===== config.mk =====
export PLATFORM = ihp-sg13g2
export DESIGN_NAME = fifo
export DESIGN_NICKNAME = d
export VERILOG_FILES = /design/src/rtl/fifo.sv
export SDC_FILE = /design/constraint.sdc
export NUM_CORES = 1
export LEC_CHECK = 0
export BUFFER_PORTS_ARGS = -buffer_cell sg13g2_buf_4
export CAP_MARGIN = 0
export CORE_ASPECT_RATIO = 1.5
export CORE_MARGIN = 25
export CORE_UTILIZATION = 61
export DETAILED_ROUTE_END_ITERATION = 7
export PLACE_DENSITY = 0.91
export SLEW_MARGIN = 30
export SYNTH_ARGS = -nofsm -noshare
export SYNTH_HDL_FRONTEND = slang
export SYNTH_SLANG_ARGS = --single-unit

===== constraint.sdc =====
create_clock -name clk -period 1.2 [get_ports clk]
set_input_delay 0.24 -clock clk [delete_from_list [all_inputs] [get_ports clk]]
set_output_delay 0.24 -clock clk [all_outputs]
set_load 0.03 [all_outputs]

===== src/rtl/fifo.sv =====
// Single-clock first-word-fall-through FIFO; head word is shown on r_data.
// Ports: clk, reset, rd, wr, w_data -> empty, full, r_data (+ count when FIFO_COUNT_EN).
module fifo #(
  parameter int DATA_WIDTH = 8,
  parameter int ADDR_WIDTH = 4
) (
  input  logic                  clk,
  input  logic                  reset,
  input  logic                  rd,
  input  logic                  wr,
  input  logic [DATA_WIDTH-1:0] w_data,
  output logic                  empty,
  output logic                  full,
`ifdef FIFO_COUNT_EN
  output logic [ADDR_WIDTH:0]   count,
`endif
  output logic [DATA_WIDTH-1:0] r_data
);

  localparam int DEPTH = 2 ** ADDR_WIDTH;
  localparam logic [ADDR_WIDTH-1:0] PONE = 1;

  logic [DATA_WIDTH-1:0] r_mem [DEPTH];
  logic [ADDR_WIDTH-1:0] r_wptr;
  logic [ADDR_WIDTH-1:0] r_rptr;
  logic                  r_empty;
  logic                  r_full;

  logic [ADDR_WIDTH-1:0] w_wptr_nxt;
  logic [ADDR_WIDTH-1:0] w_rptr_nxt;
  logic                  w_wr_ok;
  logic                  w_rd_ok;

  assign w_wptr_nxt = r_wptr + PONE;
  assign w_rptr_nxt = r_rptr + PONE;

  // A full FIFO still takes a write when the head is popped in the same cycle.
  assign w_wr_ok = wr & (~r_full | rd);
  assign w_rd_ok = rd & ~r_empty;

  always_ff @(posedge clk) begin
    if (w_wr_ok) begin
      r_mem[r_wptr] <= w_data;
    end
  end

  always_ff @(posedge clk) begin
    if (reset) begin
      r_wptr  <= '0;
      r_rptr  <= '0;
      r_empty <= 1'b1;
      r_full  <= 1'b0;
    end else begin
      if (w_wr_ok) begin
        r_wptr <= w_wptr_nxt;
      end
      if (w_rd_ok) begin
        r_rptr <= w_rptr_nxt;
      end
      // Flags move only when exactly one side is accepted.
      unique case ({w_wr_ok, w_rd_ok})
        2'b10: begin
          r_empty <= 1'b0;
          r_full  <= (w_wptr_nxt == r_rptr);
        end
        2'b01: begin
          r_full  <= 1'b0;
          r_empty <= (w_rptr_nxt == r_wptr);
        end
        default: begin
          r_empty <= r_empty;
          r_full  <= r_full;
        end
      endcase
    end
  end

`ifdef FIFO_COUNT_EN
  logic [ADDR_WIDTH:0] r_count;

  always_ff @(posedge clk) begin
    if (reset) begin
      r_count <= '0;
    end else if (w_wr_ok & ~w_rd_ok) begin
      r_count <= r_count + 1'b1;
    end else if (w_rd_ok & ~w_wr_ok) begin
      r_count <= r_count - 1'b1;
    end
  end

  assign count = r_count;
`endif

  assign empty  = r_empty;
  assign full   = r_full;
  assign r_data = r_mem[r_rptr];

endmodule


==> results of run 1 <==
[cell type report]
cell class,instances,share of cell area
clock buffer,49,0.0956
sequential,142,0.443
multi-input combinational,269,0.298
timing repair buffer,98,0.0923
inverter,2,0.000808
tie,142,0.0655
clock inverter,14,0.00485
[worst reg2reg max path: cells and delay by family (launching register included)]
family | cells | stage delay [ps]
buf+inv | 2 | 310
flops | 1 | 200
mux | 1 | 170
simple gates | 3 | 420
[through the flow]
step	setup WS, ps	setup TNS, ps	hold WS, ps	power, uW	cell area (sq um)
after detailed placement	-83.9	-4630	309	8690	13800
after global placement	-28.7	-929	308	8610	13800
after floorplan	25.1	0	298	8300	13400
after CTS	-402	-2960	73.8	14500	15600
after global routing	-467	-4220	53.0	15000	15700
final	-406	-2940	90.3	14600	15700
[power groups by stage]
stage                     clock network [uW]  logic [uW]  registers [uW]
after floorplan                            0         940            7360
after global placement                     0        1200            7410
after detailed placement                   0        1230            7450
after CTS                               5720        1320            7440
after global routing                    6020        1470            7490
final                                   5790        1390            7460
[worst paths after layout]
kind / start / to / slack (ps) / depth (start not counted)
worst min-delay path: w_data[3] / r_mem[4][3]$_DFFE_PP_ / 90 / 2
worst min register to register: r_mem[1][6]$_DFFE_PP_ / r_mem[1][6]$_DFFE_PP_ / 320 / 1
worst max-delay path: register / r_data[1] / -410 / 7
worst max register to register: full$_SDFFE_PP0P_ / r_mem[3][3]$_DFFE_PP_ / -30 / 6
[state kept, by name, indices dropped and copies added (netlist names), named ones only]
name	count
r_mem	128
r_rptr	4
empty	1
full	1
r_wptr	4
[layer usage]
metal / vias to the layer above / GRT usage / share of wire
Metal1: 2190 / - / -
Metal2: 2359 / 0.276 / 0.57
Metal3: 259 / 0.120 / 0.35
Metal4: 2 / 0.0100 / 0.084
Metal5: - / 0 / 0.00081
[cells in the final DEF (no fill, tap or decap), drive strengths merged]
cell type	instances
or2	3
nor4	1
nor3	4
o21ai	3
nor2	23
a22oi	17
a21oi	4
dlygate4sd3	1
a21o	1
xor2	7
inv	16
mux2	128
mux4	32
xnor2	8
nand2	13
nor2b	4
dfrbpq	142
nand2b	8
and2	1
nand3b	3
nand3	3
nand4	4
or4	2
buf	146
tiehi	142
[logic make-up after synthesis]
| family | after synthesis | share of synthesized area |
|---|---|---|
| buffers and inverters | 55 | 0.0614 |
| AOI/OAI and AO/OA | 25 | 0.0211 |
| and+or+nand+nor | 69 | 0.0503 |
| other | 1 | 0.000586 |
| xor gates and xnor gates | 15 | 0.0176 |
| DFF | 142 | 0.562 |
| muxes | 160 | 0.287 |
[what timing repair did]
action,in CTS,in global routing
setup endpoints to repair,33,100
gates resized for setup,12,13
pin swaps,8,9
hold buffers,1,0
setup buffers,8,8
hold endpoints to repair,1,0
cloned,0,0
==> flow_metrics.py, run 1 <==
metrics = {
    "run_status": {
        "status": "finished, violations left",
        "violations": "fanout limit, setup timing",
    },
    "cells_and_area": {
        "layout-drive-gt1-share": 0.194,
        "finalNetCount": 716,
        "area_delta_synth_final_pct": 27.0,
        "post-route-util": 0.799,
        "multi_input_area_sq_um": 4690,
        "seqCellArea_sq_um": 6970,
        "filler_cell_count": 604,
        "n_antenna_cell": 0,
        "finalNonFillerCells": 716,
    },
    "synth": {
        "yosysWarnings": 1,
        "synth.largest_area_cell": "dfrbpq_1",
        "ys_types": 31,
        "synthCells": 467,
        "syn_area_sq_um": 12400,
        "netlist.area_leader.share": 0.562,
        "synth_flop_cell": "dfrbpq_1",
        "avgSynthCellArea_sq_um": 26.5,
        "synth.top_cells.by_area": "dfrbpq_1 56%, mux2_1 18%, mux4_1 9.8%",
        "ys_ff_latch": 142,
        "synth_common_cells": "142 x dfrbpq_1, 120 x mux2_1, 32 x mux4_1, 23 x buf_4, 19 x nor2_1",
        "synth_most_common_cell": "dfrbpq_1",
        "yosysSeqAreaShare": 0.562,
    },
    "placement": {
        "placed_cells_incl_taps": 637,
        "gp_congestion": 0.472,
        "numPortBuffers": 21,
        "place_hpwl_mm": 15.4,
    },
    "floorplan": {
        "floorplan.die_area_sq_um": 37300,
        "initial_core_util": 0.629,
        "fp-row-count": 45,
        "die_h_um": 224,
        "io_pins": 22,
        "core_sq_um": 19700,
        "fp.dieW_um": 166,
        "nWellTaps": 0,
    },
    "detailed_routing": {
        "dr_total_vias": 4810,
        "wl_per_cell_um": 38.1,
        "drc": 0,
        "wl_metal3_mm": 9.45,
        "wl_metal2_mm": 15.5,
        "wl_metal4_mm": 2.28,
        "detail_route.vias_per_cell": 6.72,
        "drt-pass1-iter-count": 4,
        "postRouteAntennaNets": 0,
        "finalWirelength_mm": 27.3,
        "drt_iter0_drc": 457,
    },
    "pwr": {
        "p_switching_uw": 2700,
        "power_leakage_uw": 0.405,
        "power_density_nw_per_um2": 931,
        "power_frac_comb": 0.095,
        "pwr-share-clk": 0.395,
        "p_int_uw": 11900,
        "pwr-share-seq": 0.510,
        "ir_drop_v": 0.0105,
        "swShare": 0.184,
    },
    "timing": {
        "clock_skew_ps": 16.6,
        "fin_ws_ps": -406,
        "tightest_slew_ps": 341,
        "drv_slew": 0,
        "relSlewSlack": 0.864,
        "max_freq_ghz": 0.623,
        "post-route-period-util": 1.34,
        "drv_fanout": 1,
        "finalSetupViolCount": 12,
        "rsz0062_at_grt": "true",
        "finalCriticalPeriod_ps": 1610,
        "finalHoldViolCount": 0,
    },
    "clock_tree": {
        "h-tree-depth": 5,
        "cts_buffers": 49,
        "cts_tree": "done",
        "root_buffer": "buf_8",
        "cts_buffer_depth": 3,
        "clkLatencyLatePin_ps": 380,
        "clk_pin_slew_ps": 30,
        "clock-sinks": 142,
    },
    "setup_path": {
        "worstSetupPathType": "register to output pin",
        "slowest_stage": "mux4_1",
        "startpoint_type": "register",
        "crit_top_cell": "buf_8",
        "cp_slowest_stage_delay_ps": 230,
        "critical-path-top-delay-family": "buffers and inverters",
        "worst-path-buf-inv": 4,
        "critPathArrivalTime_ps": 1370,
        "crit_required_ps": 960,
        "cp_max_fo": 8,
        "path_cells": "buf_8, buf_16, buf_1, mux4_1, a22oi_1, nand2_2, buf_8",
        "critPathCaptureType": "output pin",
    },
    "global_routing": {
        "gr-usage-all-layers": 0.0966,
        "grt_overflow": 0,
        "antenna_found_initial": 0,
        "grt_pass1_wl_mm": 39.9,
        "first_global_vias": 4926,
        "grt_max_degree": 17,
    },
    "flow_run": {
        "drv_cap": 0,
    },
    "min_path": {
        "hp-class": "primary input to register",
    },
}
Power figures use the tool's default switching activity.
==> inputs of run 2 (changes only) <==
Settings changed: CORE_MARGIN 25 to 18.
==> flow_metrics.py, run 2 (synthesis gave the netlist of run 1 again) <==
metrics = {
    "detailed_routing": {
        "drt-pass1-iter-count": 4,
        "wl_per_cell_um": 33.8,
        "wl_metal3_mm": 8.18,
        "dr_total_vias": 4594,
        "postRouteAntennaNets": 0,
        "finalWirelength_mm": 23.9,
        "wl_metal4_mm": 1.19,
        "drc": 0,
        "drt_iter0_drc": 331,
        "detail_route.vias_per_cell": 6.52,
        "wl_metal2_mm": 14.5,
    },
    "cells_and_area": {
        "final_common_cell": "tiehi",
        "largest-register": "r_mem",
        "finalNetCount": 705,
        "layout-drive-gt1-share": 0.180,
        "largest_reg_flops": 128,
        "most-common-layout-cells": "142 x tiehi, 141 x dfrbpq_1, 120 x mux2_1",
        "top_regs": "r_mem (128), r_rptr (4), r_wptr (4)",
        "fin_area_sq_um": 15500,
        "area_delta_synth_final_pct": 25.5,
        "n_antenna_cell": 0,
        "filler_cell_count": 611,
    },
    "global_routing": {
        "first_global_vias": 4761,
        "grt_max_degree": 17,
        "grt_pass1_wl_mm": 36.4,
        "antenna_found_initial": 0,
        "grt_overflow": 0,
        "gr-usage-all-layers": 0.103,
    },
    "pwr": {
        "power_leakage_uw": 0.413,
        "ir_drop_v": 0.0142,
        "power_density_nw_per_um2": 932,
    },
    "placement": {
        "dpl_worst_slack_ps": -107,
        "place_hpwl_mm": 15.4,
        "gp_congestion": 0.475,
        "place_area_sq_um": 13800,
        "numPortBuffers": 21,
    },
    "clock_tree": {
        "root_buffer": "buf_8",
        "cts_tree": "done",
        "clkLatencyLatePin_ps": 370,
        "clock-sinks": 142,
        "clk_pin_slew_ps": 20,
        "cts_buffer_depth": 3,
        "h-tree-depth": 5,
        "cts_buffers": 49,
    },
    "floorplan": {
        "core_sq_um": 19700,
        "fp.dieW_um": 152,
        "die_h_um": 210,
        "initial_core_util": 0.629,
        "nWellTaps": 0,
        "floorplan.die_area_sq_um": 32100,
        "fp-row-count": 45,
        "io_pins": 22,
    },
    "setup_path": {
        "critPathCaptureType": "output pin",
        "cp_max_fo": 7,
        "crit_required_ps": 960,
        "worstSetupPathType": "register to output pin",
        "startpoint_type": "register",
        "critPathArrivalTime_ps": 1330,
    },
    "timing": {
        "relSlewSlack": 0.906,
        "drv_slew": 0,
        "rsz0062_at_grt": "true",
        "finalHoldViolCount": 0,
        "max_freq_ghz": 0.638,
        "fin_ws_ps": -368,
        "post-route-period-util": 1.31,
        "finalSetupViolCount": 8,
        "drv_fanout": 1,
        "clock_skew_ps": 9.53,
        "finalCriticalPeriod_ps": 1570,
        "tightest_slew_ps": 234,
    },
    "flow_run": {
        "drv_cap": 0,
    },
    "run_status": {
        "status": "finished, violations left",
        "violations": "fanout limit, setup timing",
    },
    "min_path": {
        "hp-class": "primary input to register",
    },
}
run 2: path summary, 6_finish.rpt:
kind	from	end	slack [ps]	depth (start not counted)
worst max-delay path	register	r_data[3]	-370	5
worst min-delay path	reset	r_wptr[3]$_SDFFE_PP0P_	20	2
worst max register to register	full$_SDFFE_PP0P_	r_mem[0][5]$_DFFE_PP_	60	6
worst min register to register	r_mem[3][1]$_DFFE_PP_	r_mem[3][1]$_DFFE_PP_	320	1
run 2: cell type report:
type	count	area (sq um)	share of cell area
Clock buffer	49	1500	0.0968
Timing Repair Buffer	87	1280	0.0821
Inverter	2	10.9	0.000701
Clock inverter	14	76.2	0.00490
Sequential cell	142	6960	0.448
Multi-Input combinational cell	269	4680	0.301
Tie cell	142	1030	0.0663
run 2: worst max-delay path, stage by stage (launching register included):
cell	delay, ps
dfrbpq_2	240
buf_8	130
mux4_1	240
a22oi_1	160
nand2_2	100
buf_8	90
run 2: per-stage QoR:
stage	TNS, ps	hold slack (ps)	utilization	std cells	total power, uW
2_1_floorplan	0	298	-	608	8300
3_3_place_gp	-1260	308	0.703	638	8570
3_5_place_dp	-2670	309	0.703	638	8670
4_1_cts	-2970	18.4	0.787	703	14400
5_1_grt	-3360	12.7	0.790	705	14800
6_report	-2800	24.8	0.790	705	14500
run 2: repair_timing:
action                     4_1_cts  5_1_grt
setup buffers                    2        2
setup endpoints to repair        9       40
pin swaps                        7        7
resized for setup               10        4
gates cloned                     0        0
hold buffers                     0        0
run 2: power breakdown:
| part | internal (uW) | switching (uW) |
|---|---|---|
| combinational | 739 | 565 |
| sequential | 7180 | 257 |
| clock | 3980 | 1750 |
run 2: layer usage:
metal,global-route usage,part of all wire
Metal5,0,0
Metal4,0.00566,0.050
Metal3,0.125,0.34
Metal2,0.304,0.61
==> inputs of run 3 (changes only) <==
Settings changed: CORE_ASPECT_RATIO 1.5 to 1.2.
==> flow_metrics.py, run 3 (synthesis gave the netlist of run 1 again) <==
metrics = {
    "global_routing": {
        "gr-usage-all-layers": 0.0986,
        "antenna_found_initial": 0,
        "grt_pass1_wl_mm": 35.0,
        "grt_max_degree": 17,
        "first_global_vias": 4767,
        "grt_overflow": 0,
    },
    "placement": {
        "place_area_sq_um": 13700,
        "place_hpwl_mm": 14.1,
        "placed_cells_incl_taps": 629,
        "gp_congestion": 0.455,
        "numPortBuffers": 21,
    },
    "detailed_routing": {
        "dr_total_vias": 4557,
        "drc": 0,
        "finalWirelength_mm": 23.1,
        "postRouteAntennaNets": 0,
        "drt-pass1-iter-count": 4,
        "wl_metal4_mm": 1.50,
        "wl_metal2_mm": 13.0,
        "top_layer_used": "Metal4",
        "wl_metal3_mm": 8.61,
        "drt_iter0_drc": 311,
        "wl_per_cell_um": 33.1,
        "detail_route.vias_per_cell": 6.52,
    },
    "setup_path": {
        "reg2reg_slack_ps": 80,
        "rr_worst_depth": 6,
        "worstSetupPathType": "register to output pin",
        "critPathCaptureType": "output pin",
        "cp_max_fo": 8,
        "crit_required_ps": 960,
        "startpoint_type": "register",
        "critPathArrivalTime_ps": 1360,
        "r2r-start": "full$_SDFFE_PP0P_",
        "r2r-end": "r_mem[9][3]$_DFFE_PP_",
    },
    "timing": {
        "clock_skew_ps": 8.99,
        "max_freq_ghz": 0.627,
        "drv_slew": 0,
        "fin_ws_ps": -395,
        "rsz0062_at_grt": "true",
        "drv_fanout": 1,
        "finalSetupViolCount": 8,
        "relSlewSlack": 0.898,
        "tightest_slew_ps": 255,
        "finalCriticalPeriod_ps": 1600,
        "finalHoldViolCount": 0,
        "post-route-period-util": 1.33,
    },
    "cells_and_area": {
        "fin_area_sq_um": 15500,
        "filler_cell_count": 614,
        "largest-register": "r_mem",
        "final_common_cell": "tiehi",
        "top_regs": "r_mem (128), r_rptr (4), r_wptr (4)",
        "most-common-layout-cells": "142 x tiehi, 140 x dfrbpq_1, 120 x mux2_1",
        "area_delta_synth_final_pct": 25.4,
        "finalNetCount": 699,
        "post-route-util": 0.773,
        "largest_reg_flops": 128,
        "layout-drive-gt1-share": 0.185,
        "n_antenna_cell": 0,
        "finalNonFillerCells": 699,
    },
    "floorplan": {
        "fp-row-count": 41,
        "fp.dieW_um": 166,
        "initial_core_util": 0.616,
        "floorplan.die_area_sq_um": 31900,
        "io_pins": 22,
        "die_h_um": 192,
        "nWellTaps": 0,
        "core_sq_um": 20100,
    },
    "pwr": {
        "power_density_nw_per_um2": 931,
        "ir_drop_v": 0.0230,
        "fin_total_pwr_uw": 14500,
        "power_leakage_uw": 0.445,
    },
    "run_status": {
        "violations": "fanout limit, setup timing",
        "status": "finished, violations left",
    },
    "clock_tree": {
        "root_buffer": "buf_8",
        "cts_buffers": 49,
        "clkLatencyLatePin_ps": 370,
        "cts_tree": "done",
        "h-tree-depth": 5,
        "clock-sinks": 142,
        "clk_pin_slew_ps": 20,
        "cts_buffer_depth": 3,
    },
    "min_path": {
        "min_to": "r_wptr[2]$_SDFFE_PP0P_",
        "holdPathStages": 2,
        "hp-class": "primary input to register",
        "worstHoldStart": "reset",
    },
    "flow_run": {
        "drv_cap": 0,
    },
}
[run 3: routing by layer]
layer | GRT usage | up-vias
Metal5 | 0 | -
Metal4 | 0.00861 | 0
Metal2 | 0.280 | 2225
Metal1 | - | 2149
Metal3 | 0.129 | 183
[run 3: how the worst max path moves through the flow]
stage                   from                     end  slack, ps  cells past startpoint
finish              register               r_data[6]       -400                      7
global route        register               r_data[6]       -500                      7
CTS                 register               r_data[5]       -390                      6
detailed placement        rd  r_mem[10][5]$_DFFE_PP_        -50                      7
global placement    register               r_data[3]        -30                      6
floorplan           register               r_data[0]         30                      5
[run 3: what timing repair did]
item                                    CTS  global route
pin swaps                                 8             6
setup buffers                             4             3
gates resized for setup                  10             6
hold buffers                              0             0
endpoints found under the setup margin    8            12
[run 3: where the power goes]
group | total (uW) | internal (uW) | switching (uW)
clock network | 5710 | 3980 | 1730
registers | 7420 | 7180 | 239
logic | 1320 | 739 | 583
total | 14500 | 11900 | 2550
[run 3: worst max-delay path, stage by stage, from the launching register on]
cell	delay (ps)
dfrbpq_2	200
buf_16	90
buf_16	80
buf_16	70
mux4_1	220
a22oi_1	140
nand2_2	80
buf_8	100
[run 3: layout make-up]
type                    instances  area (sq um)  area share
clock buffers                  49          1500      0.0969
clock inverters                14          76.2     0.00491
inverters                       2          10.9    0.000701
multi-input cells             269          4690       0.302
flip-flops and latches        142          6960       0.448
tie cells                     142          1030      0.0664
repair buffers                 81          1250      0.0805
[run 3: per-stage QoR]
step / setup TNS, ps / hold WS, ps / setup WS [ps]
final: -2990 / 38.6 / -395
after CTS: -2870 / 27.0 / -391
after detailed placement: -1140 / 311 / -45.2
after floorplan: 0 / 298 / 25.1
after global placement: -46.2 / 308 / -25.7
after global routing: -3590 / 13.6 / -497
